<file path="src/rtl/parking_occupancy_fsm.sv">
// Two-beam parking entrance decoder: synchronises the outer/inner beam sensors,
// recognises complete entry/exit crossings and keeps a saturating occupancy count.
module parking_occupancy_fsm #(
  parameter int COUNT_W   = 4,
  parameter int MAX_COUNT = 15
) (
  input  logic               clk,
  input  logic               reset,
  input  logic               a,
  input  logic               b,
  output logic               inc,
  output logic               dec,
  output logic               err,
  output logic [COUNT_W-1:0] count,
  output logic               full,
  output logic               empty
);

  typedef enum logic [2:0] {
    IDLE,
    ENT1,
    ENT2,
    ENT3,
    EXT1,
    EXT2,
    EXT3,
    ABORT
  } state_e;

  localparam logic [COUNT_W-1:0] MaxCount = COUNT_W'(MAX_COUNT);
  localparam logic [COUNT_W-1:0] OneCount = COUNT_W'(1);

  if (MAX_COUNT > (2 ** COUNT_W) - 1) begin : g_bad_max
    $error("MAX_COUNT does not fit in COUNT_W bits");
  end

  logic               aMeta_q, aSync_q;
  logic               bMeta_q, bSync_q;
  logic [1:0]         ab;
  state_e             state_q, state_d;
  logic               entryDone, exitDone;
  logic               inc_q, inc_d;
  logic               dec_q, dec_d;
  logic               err_q, err_d;
  logic [COUNT_W-1:0] count_q, count_d;

  // Two-flop synchroniser for the asynchronous beam inputs.
  always_ff @(posedge clk or negedge reset) begin
    if (!reset) begin
      aMeta_q <= 1'b0;
      aSync_q <= 1'b0;
      bMeta_q <= 1'b0;
      bSync_q <= 1'b0;
    end else begin
      aMeta_q <= a;
      aSync_q <= aMeta_q;
      bMeta_q <= b;
      bSync_q <= bMeta_q;
    end
  end

  assign ab = {aSync_q, bSync_q};

  always_ff @(posedge clk or negedge reset) begin
    if (!reset) begin
      state_q <= IDLE;
      inc_q   <= 1'b0;
      dec_q   <= 1'b0;
      err_q   <= 1'b0;
      count_q <= '0;
    end else begin
      state_q <= state_d;
      inc_q   <= inc_d;
      dec_q   <= dec_d;
      err_q   <= err_d;
      count_q <= count_d;
    end
  end

  // Exit states mirror the entry states with the roles of a and b swapped.
  always_comb begin
    state_d   = state_q;
    entryDone = 1'b0;
    exitDone  = 1'b0;
    unique case (state_q)
      IDLE: begin
        case (ab)
          2'b10:   state_d = ENT1;
          2'b01:   state_d = EXT1;
          2'b11:   state_d = ABORT;
          default: state_d = IDLE;
        endcase
      end
      ENT1: begin
        case (ab)
          2'b11:   state_d = ENT2;
          2'b00:   state_d = IDLE;
          2'b01:   state_d = ABORT;
          default: state_d = ENT1;
        endcase
      end
      ENT2: begin
        case (ab)
          2'b01:   state_d = ENT3;
          2'b10:   state_d = ENT1;
          2'b00:   state_d = ABORT;
          default: state_d = ENT2;
        endcase
      end
      ENT3: begin
        case (ab)
          2'b11:   state_d = ENT2;
          2'b10:   state_d = ABORT;
          2'b00: begin
            state_d   = IDLE;
            entryDone = 1'b1;
          end
          default: state_d = ENT3;
        endcase
      end
      EXT1: begin
        case (ab)
          2'b11:   state_d = EXT2;
          2'b00:   state_d = IDLE;
          2'b10:   state_d = ABORT;
          default: state_d = EXT1;
        endcase
      end
      EXT2: begin
        case (ab)
          2'b10:   state_d = EXT3;
          2'b01:   state_d = EXT1;
          2'b00:   state_d = ABORT;
          default: state_d = EXT2;
        endcase
      end
      EXT3: begin
        case (ab)
          2'b11:   state_d = EXT2;
          2'b01:   state_d = ABORT;
          2'b00: begin
            state_d  = IDLE;
            exitDone = 1'b1;
          end
          default: state_d = EXT3;
        endcase
      end
      ABORT: begin
        if (ab == 2'b00) state_d = IDLE;
      end
      default: state_d = IDLE;
    endcase
  end

  // Saturating occupancy update; a blocked step is flagged on err instead of wrapping.
  always_comb begin
    inc_d   = entryDone;
    dec_d   = exitDone;
    err_d   = 1'b0;
    count_d = count_q;
    if (entryDone) begin
      if (count_q < MaxCount) count_d = count_q + OneCount;
      else                    err_d   = 1'b1;
    end else if (exitDone) begin
      if (count_q != '0) count_d = count_q - OneCount;
      else               err_d   = 1'b1;
    end
  end

  assign inc   = inc_q;
  assign dec   = dec_q;
  assign err   = err_q;
  assign count = count_q;
  assign full  = (count_q == MaxCount);
  assign empty = (count_q == '0);

endmodule

</file>
<file path="config.mk">
export PLATFORM = asap7
export DESIGN_NAME = parking_occupancy_fsm
export DESIGN_NICKNAME = d
export VERILOG_FILES = /design/src/rtl/parking_occupancy_fsm.sv
export SDC_FILE = /design/constraint.sdc
export NUM_CORES = 1
export LEC_CHECK = 0
export CAP_MARGIN = 20
export CORE_AREA = 1.5 1.5 6.4 6.6
export CORNER = WC
export CTS_CLUSTER_DIAMETER = 20
export DETAILED_ROUTE_END_ITERATION = 7
export DIE_AREA = 0 0 7.9 8.1
export DONT_BUFFER_PORTS = 1
export PLACE_DENSITY = 0.72
export SLEW_MARGIN = 10
export SYNTH_ARGS = -nofsm -noshare
export SYNTH_HDL_FRONTEND = slang
export SYNTH_SLANG_ARGS = --single-unit
</file>
<file path="constraint.sdc">
# times in ps, capacitances in fF
create_clock -name clk -period 825 [get_ports clk]
set_input_delay 82.5 -clock clk [delete_from_list [all_inputs] [get_ports clk]]
set_output_delay 82.5 -clock clk [all_outputs]
set_load 2 [all_outputs]
</file>
==> impl_metrics.toml, run 1 <==
[run_status]
status = "completed"

[worst_setup_path]
r2r-start = "state_q[2]$_DFFE_PN0P_"
r2r_slack_ps = 356
crit_arrival_ps = 499
crit_required_ps = 855
worstSetupPathType = "reg2reg"
worstPathMaxFanout = 10
reg2reg_to = "count[2]$_DFFE_PN0P_"
cp-startpoint = "state_q[2]$_DFFE_PN0P_"
reg2regPathDepth = 6
crit_path_end = "count[2]$_DFFE_PN0P_"
critPathCaptureType = "flip-flop"
critPathLaunchType = "flip-flop"

[placement]
post-dp-hpwl_um = 142
gp_congestion = 0.493
port_buffers = 0

[sta]
drv_slew = 0
clock.fmax_ghz = 2.13
min_period_ps = 469
max_slew_margin = 0.523
finClkSkew_ps = 4.27
finalHoldWorstSlack_ps = 17.7
setup-tns-final_ps = 0
setup-violations-final = 0
finalHoldViolCount = 0
rsz0062_at_grt = "no"
worst_slew_pin_slew_ps = 153
period_share = 0.569

[flow_run]
maxCapViolCount = 0

[power]
power_density_nw_per_um2 = 4680
peakVddDrop_mv = 1.83
p_leak_nw = 100

[worst_hold_path]
min_path_cells = 1
hp-class = "in2reg"

[logic_synthesis]
synthFlopType = "DFFASRHQNx1"
synth_area_per_cell_um2 = 0.143
synth_area_leaders = "DFFASRHQNx1 (46%), INVx1 (5.7%), AO22x1 (4.5%)"
synthesis.area_um2 = 11.6
synth-seq-cells = 14
yosys_warnings = 1
synthCells = 81
ys_async_sr_fraction = 1.00
synth_top_area_cell = "DFFASRHQNx1"
synth_top_area_share = 0.457
ys_types = 30
synth_seq_area_share = 0.457

[clock_network]
clock-sinks = 14
cts-root-buf = "BUFx2"
cts_tree = "done"
clock_path_buffers = 2
htree_num_levels = 1
cts_setup_buffers = 0
path_clk_slew_ps = 35
clk_latency_ps = 60
numCtsBuffers = 3
cts_resized = 0

[drt]
drc_errors = 0
vias = 751
ant_nets = 0
avgRoutedWirePerCell_um = 1.42
initialDrtViolationCount = 61
first_pass_iters = 2
finalWirelength_um = 184
vias_per_cell = 5.78

[floorplan]
start_util = 0.491
die_h_um = 8.10
ios = 13
die_area_um2 = 64.0
num_rows = 18
die_w_um = 7.90
core_area_um2 = 23.6

[grt]
grt_pass1_wl_um = 331
grt_pass1_vias = 726
grt_max_degree = 15
grt.overflow.total = 0
grt.total_usage = 0.0401

[layout]
diodes = 0
post-route-util = 0.555
fin_nets = 101
area_growth_pct = 12.9
final_layout_size_suffix_gt1_frac = 0.202
## critical path, cell delays in order (launching register included)
cell	delay, ps
DFFASRHQNx1	143
INVx2	46
OR4x1	92
FAx1	54
OR3x1	37
OA22x2	35
XNOR2x1	31
## report_power, final
group	internal (mW)	leakage (nW)	switching (mW)
clock network	0.00292	2.83	0.00449
logic	0.0130	63.4	0.0134
registers	0.0194	33.8	0.00803
total	0.0353	100	0.0259
## synthesized netlist by cell type (2+ instances only)
cell type	number
INVx1	15
DFFASRHQNx1	14
OR3x1	5
AO22x1	4
AND2x2	3
AO21x1	3
BUFx3	3
AND3x1	2
AO32x1	2
AOI21x1	2
BUFx2	2
INVx2	2
NOR2x1	2
OA211x2	2
OA22x2	2
OAI21x1	2
OR4x1	2
XNOR2x2	2
## layout by cell type (no fill, tap or decap), types with 2 or more instances in the layout
| cell | count |
|---|---|
| INVx1 | 15 |
| DFFASRHQNx1 | 14 |
| TIEHIx1 | 14 |
| BUFx2 | 6 |
| OR3x1 | 5 |
| AO22x1 | 4 |
| AND2x2 | 3 |
| AO21x1 | 3 |
| INVx2 | 2 |
| OR4x1 | 2 |
| NOR2x1 | 2 |
| AND3x1 | 2 |
| OA211x2 | 2 |
| AO32x1 | 2 |
| AOI21x1 | 2 |
| XNOR2x2 | 2 |
| OA22x2 | 2 |
| OAI21x1 | 2 |
## worst min path at each step
stage	startpoint	end	slack [ps]
2_1_floorplan	reset	aMeta_q$_DFF_PN0_	54
3_3_place_gp	reset	count[0]$_DFFE_PN0P_	55
3_5_place_dp	reset	count[0]$_DFFE_PN0P_	55
4_1_cts	b	bMeta_q$_DFF_PN0_	16
5_1_grt	b	bMeta_q$_DFF_PN0_	12
6_report	a	aMeta_q$_DFF_PN0_	18
## metrics by stage
stage	instances	power (mW)	setup slack, ps	cell area, um2
floorplan	94	0.0520	413	12.2
global placement	124	0.0533	372	12.7
detailed placement	124	0.0536	364	12.7
CTS	130	0.0615	359	13.1
global route	130	0.0642	342	13.1
finish	130	0.0614	356	13.1
## metal layers
metal / vias to the layer above / share of wire / routed length, um / track usage
M1: 280 / - / - / -
M2: 415 / 0.37 / 68 / 0.0871
M3: 47 / 0.48 / 89 / 0.0769
M4: 9 / 0.10 / 19 / 0.0167
M5: 0 / 0.033 / 6 / 0.0167
M6: 0 / 0 / 0 / 0
M7: - / 0 / 0 / 0
## final cells by class
type	count	area (um2)
Multi-Input combinational cell	43	4.93
Tap cell	36	1.05
Inverter	17	0.773
Tie cell	14	0.612
Fill cell	132	10.5
Sequential cell	14	5.31
Timing Repair Buffer	3	0.219
Clock buffer	3	0.219
## sequential cells by signal, indices dropped and copies added, names as in the netlist
| name | flops |
|---|---|
| count | 4 |
| state_q | 3 |
| aMeta_q | 1 |
| aSync_q | 1 |
| bMeta_q | 1 |
| bSync_q | 1 |
| dec | 1 |
| err | 1 |
| inc | 1 |
## cell families after synthesis
kind of cell | synth area share
other | 0.00377
adders and majority gates | 0.0176
xor gates and xnor gates | 0.0427
buffers and inverters | 0.114
and+or+nand+nor | 0.166
DFF | 0.457
AOI/OAI and AO/OA | 0.198
## timing repair
action                     4_1_cts  5_1_grt
hold endpoints to repair        16        0
setup endpoints to repair        0        0
hold buffers                     3        0
Power figures use the tool's default switching activity.
==> inputs of run 2 (changes only) <==
--- a/config.mk
+++ b/config.mk
@@ -12,7 +12,7 @@
 export DETAILED_ROUTE_END_ITERATION = 7
 export DIE_AREA = 0 0 7.9 8.1
 export DONT_BUFFER_PORTS = 1
-export PLACE_DENSITY = 0.72
+export PLACE_DENSITY = 0.74
 export SLEW_MARGIN = 10
 export SYNTH_ARGS = -nofsm -noshare
 export SYNTH_HDL_FRONTEND = slang
==> constraint.sdc (replaced) <==
# times in ps, capacitances in fF
create_clock -name clk -period 400 [get_ports clk]
set_input_delay 40 -clock clk [delete_from_list [all_inputs] [get_ports clk]]
set_output_delay 40 -clock clk [all_outputs]
set_load 2 [all_outputs]
==> run 2 against run 1 <==
  * Routed wire length up 17%
  * Clock skew increased by 2.3 ps
  * Final cell count rose by 15%
  * Sequential cell count did not move
  * Die area unchanged
  * Power up 140%
  * Worst hold slack better by 1.5 ps
  * Sequential share of layout area shrank 4.1 points
  * Critical path type is now reg2out
  * Critical endpoint is now full
==> impl_metrics.toml, run 2 (synthesized netlist as in run 1, its figures left out) <==
[run_status]
status = "completed"

[drt]
avgRoutedWirePerCell_um = 1.44
finalWirelength_um = 215
drc_errors = 0
vias = 851
first_pass_iters = 2
vias_per_cell = 5.71
ant_nets = 0
initialDrtViolationCount = 33

[placement]
gp_congestion = 0.497
port_buffers = 0
placed_area_um2 = 13.5
place_ws_ps = 36.1
post-dp-hpwl_um = 166

[clock_network]
cts-root-buf = "BUFx2"
clock-sinks = 14
path_clk_slew_ps = 42
clk_latency_ps = 64
clock_path_buffers = 2
numCtsBuffers = 3
cts_setup_buffers = 0
cts_tree = "done"
htree_num_levels = 1

[layout]
layout_common_cells = "BUFx2 (24), INVx1 (15), DFFASRHQNx1 (14), TIEHIx1 (14), OR3x1 (5)"
post-route-util = 0.618
nFillCells = 121
fin_nets = 119
fin_area_um2 = 14.6
area_growth_pct = 25.8
final_layout_size_suffix_gt1_frac = 0.336
layout_commonest_cell = "BUFx2"
diodes = 0
largest_register_ffs = 4

[worst_setup_path]
worstSetupPathType = "reg2out"
r2r-start = "aSync_q$_DFF_PN0_"
reg2regPathDepth = 6
crit_required_ps = 360
cp-startpoint = "count[3]$_DFFE_PN0P_"
r2r_slack_ps = 30
crit_arrival_ps = 330
critPathCaptureType = "output pin"
critPathLaunchType = "flip-flop"
reg2reg_to = "count[2]$_DFFE_PN0P_"
worstPathMaxFanout = 4
crit_path_end = "full"

[sta]
period_share = 0.925
drv_slew = 0
finClkSkew_ps = 6.53
fin_ws_ps = 30.1
rsz0062_at_grt = "no"
setup-tns-final_ps = 0
min_period_ps = 370
setup-violations-final = 0
clock.fmax_ghz = 2.70
max_slew_margin = 0.717
finalHoldViolCount = 0
worst_slew_pin_slew_ps = 90.5

[power]
p_seq_frac = 0.311
p_leak_nw = 122
p_int_mw = 0.0873
pwr-share-comb = 0.530
power_switching_mw = 0.0589
switching_share = 0.403
peakVddDrop_mv = 3.72
power.share.clock = 0.159
power_density_nw_per_um2 = 10000

[worst_hold_path]
hp-class = "in2async"

[floorplan]
start_util = 0.491
ios = 13
die_h_um = 8.10
num_rows = 18
core_area_um2 = 23.6
die_area_um2 = 64.0
die_w_um = 7.90

[grt]
grt_pass1_wl_um = 354
grt_pass1_vias = 784
grt.total_usage = 0.0446
grt_max_degree = 15
use_m3 = 0.0903
gr-usage-m4 = 0.0220
grt.overflow.total = 0
grt.busiest_layer = "M3"
m2_usage = 0.0885

[flow_run]
maxCapViolCount = 0
==> run 2: worst min-delay path by stage <==
| stage | to | slack [ps] | cells after the start |
|---|---|---|---|
| 6_report | aMeta_q$_DFF_PN0_ | 19 | 3 |
| 5_1_grt | aMeta_q$_DFF_PN0_ | 20 | 3 |
| 4_1_cts | count[0]$_DFFE_PN0P_ | 20 | 3 |
| 3_5_place_dp | count[0]$_DFFE_PN0P_ | 12 | 0 |
| 3_3_place_gp | count[0]$_DFFE_PN0P_ | 12 | 0 |
| 2_1_floorplan | aMeta_q$_DFF_PN0_ | 12 | 0 |
==> run 2: cell type report <==
type	count	area (um2)	share of cell area
sequential	14	5.31	0.364
tie	14	0.612	0.0420
multi-input combinational	43	4.93	0.338
timing repair buffer	21	1.53	0.105
tap	36	1.05	0.0719
clock buffer	4	0.394	0.0270
inverter	17	0.773	0.0529
==> run 2: power groups by stage <==
stage                     logic, mW  clock network (mW)  registers, mW
after detailed placement     0.0749                   0         0.0463
after global placement       0.0743                   0         0.0460
after CTS                    0.0769              0.0235         0.0455
after global routing         0.0810              0.0246         0.0461
after floorplan              0.0599                   0         0.0488
final                        0.0775              0.0232         0.0456
==> run 2: routing by layer <==
layer	up-vias	wire length, um
M1	318	-
M3	58	111
M6	0	0
M2	465	71
M4	10	25
M5	0	7
M7	-	0
==> run 2: critical path, stage by stage, from the launching register on <==
cell and delay, ps:
DFFASRHQNx1 105, BUFx2 47, OR4x1 68, INVx1 44
==> run 2: timing repair <==
item | 4_1_cts | 5_1_grt
setup endpoints to repair | 0 | 0
hold buffers | 9 | 0
resized for setup | 0 | 0
hold endpoints to repair | 16 | 0
==> run 2: per-stage QoR <==
stage / std cells / hold WS [ps] / power, mW
6_report: 149 / 19.3 / 0.146
4_1_cts: 149 / 19.5 / 0.146
5_1_grt: 149 / 20.0 / 0.152
3_3_place_gp: 136 / 12.1 / 0.120
3_5_place_dp: 136 / 12.1 / 0.121
2_1_floorplan: 94 / 11.8 / 0.109
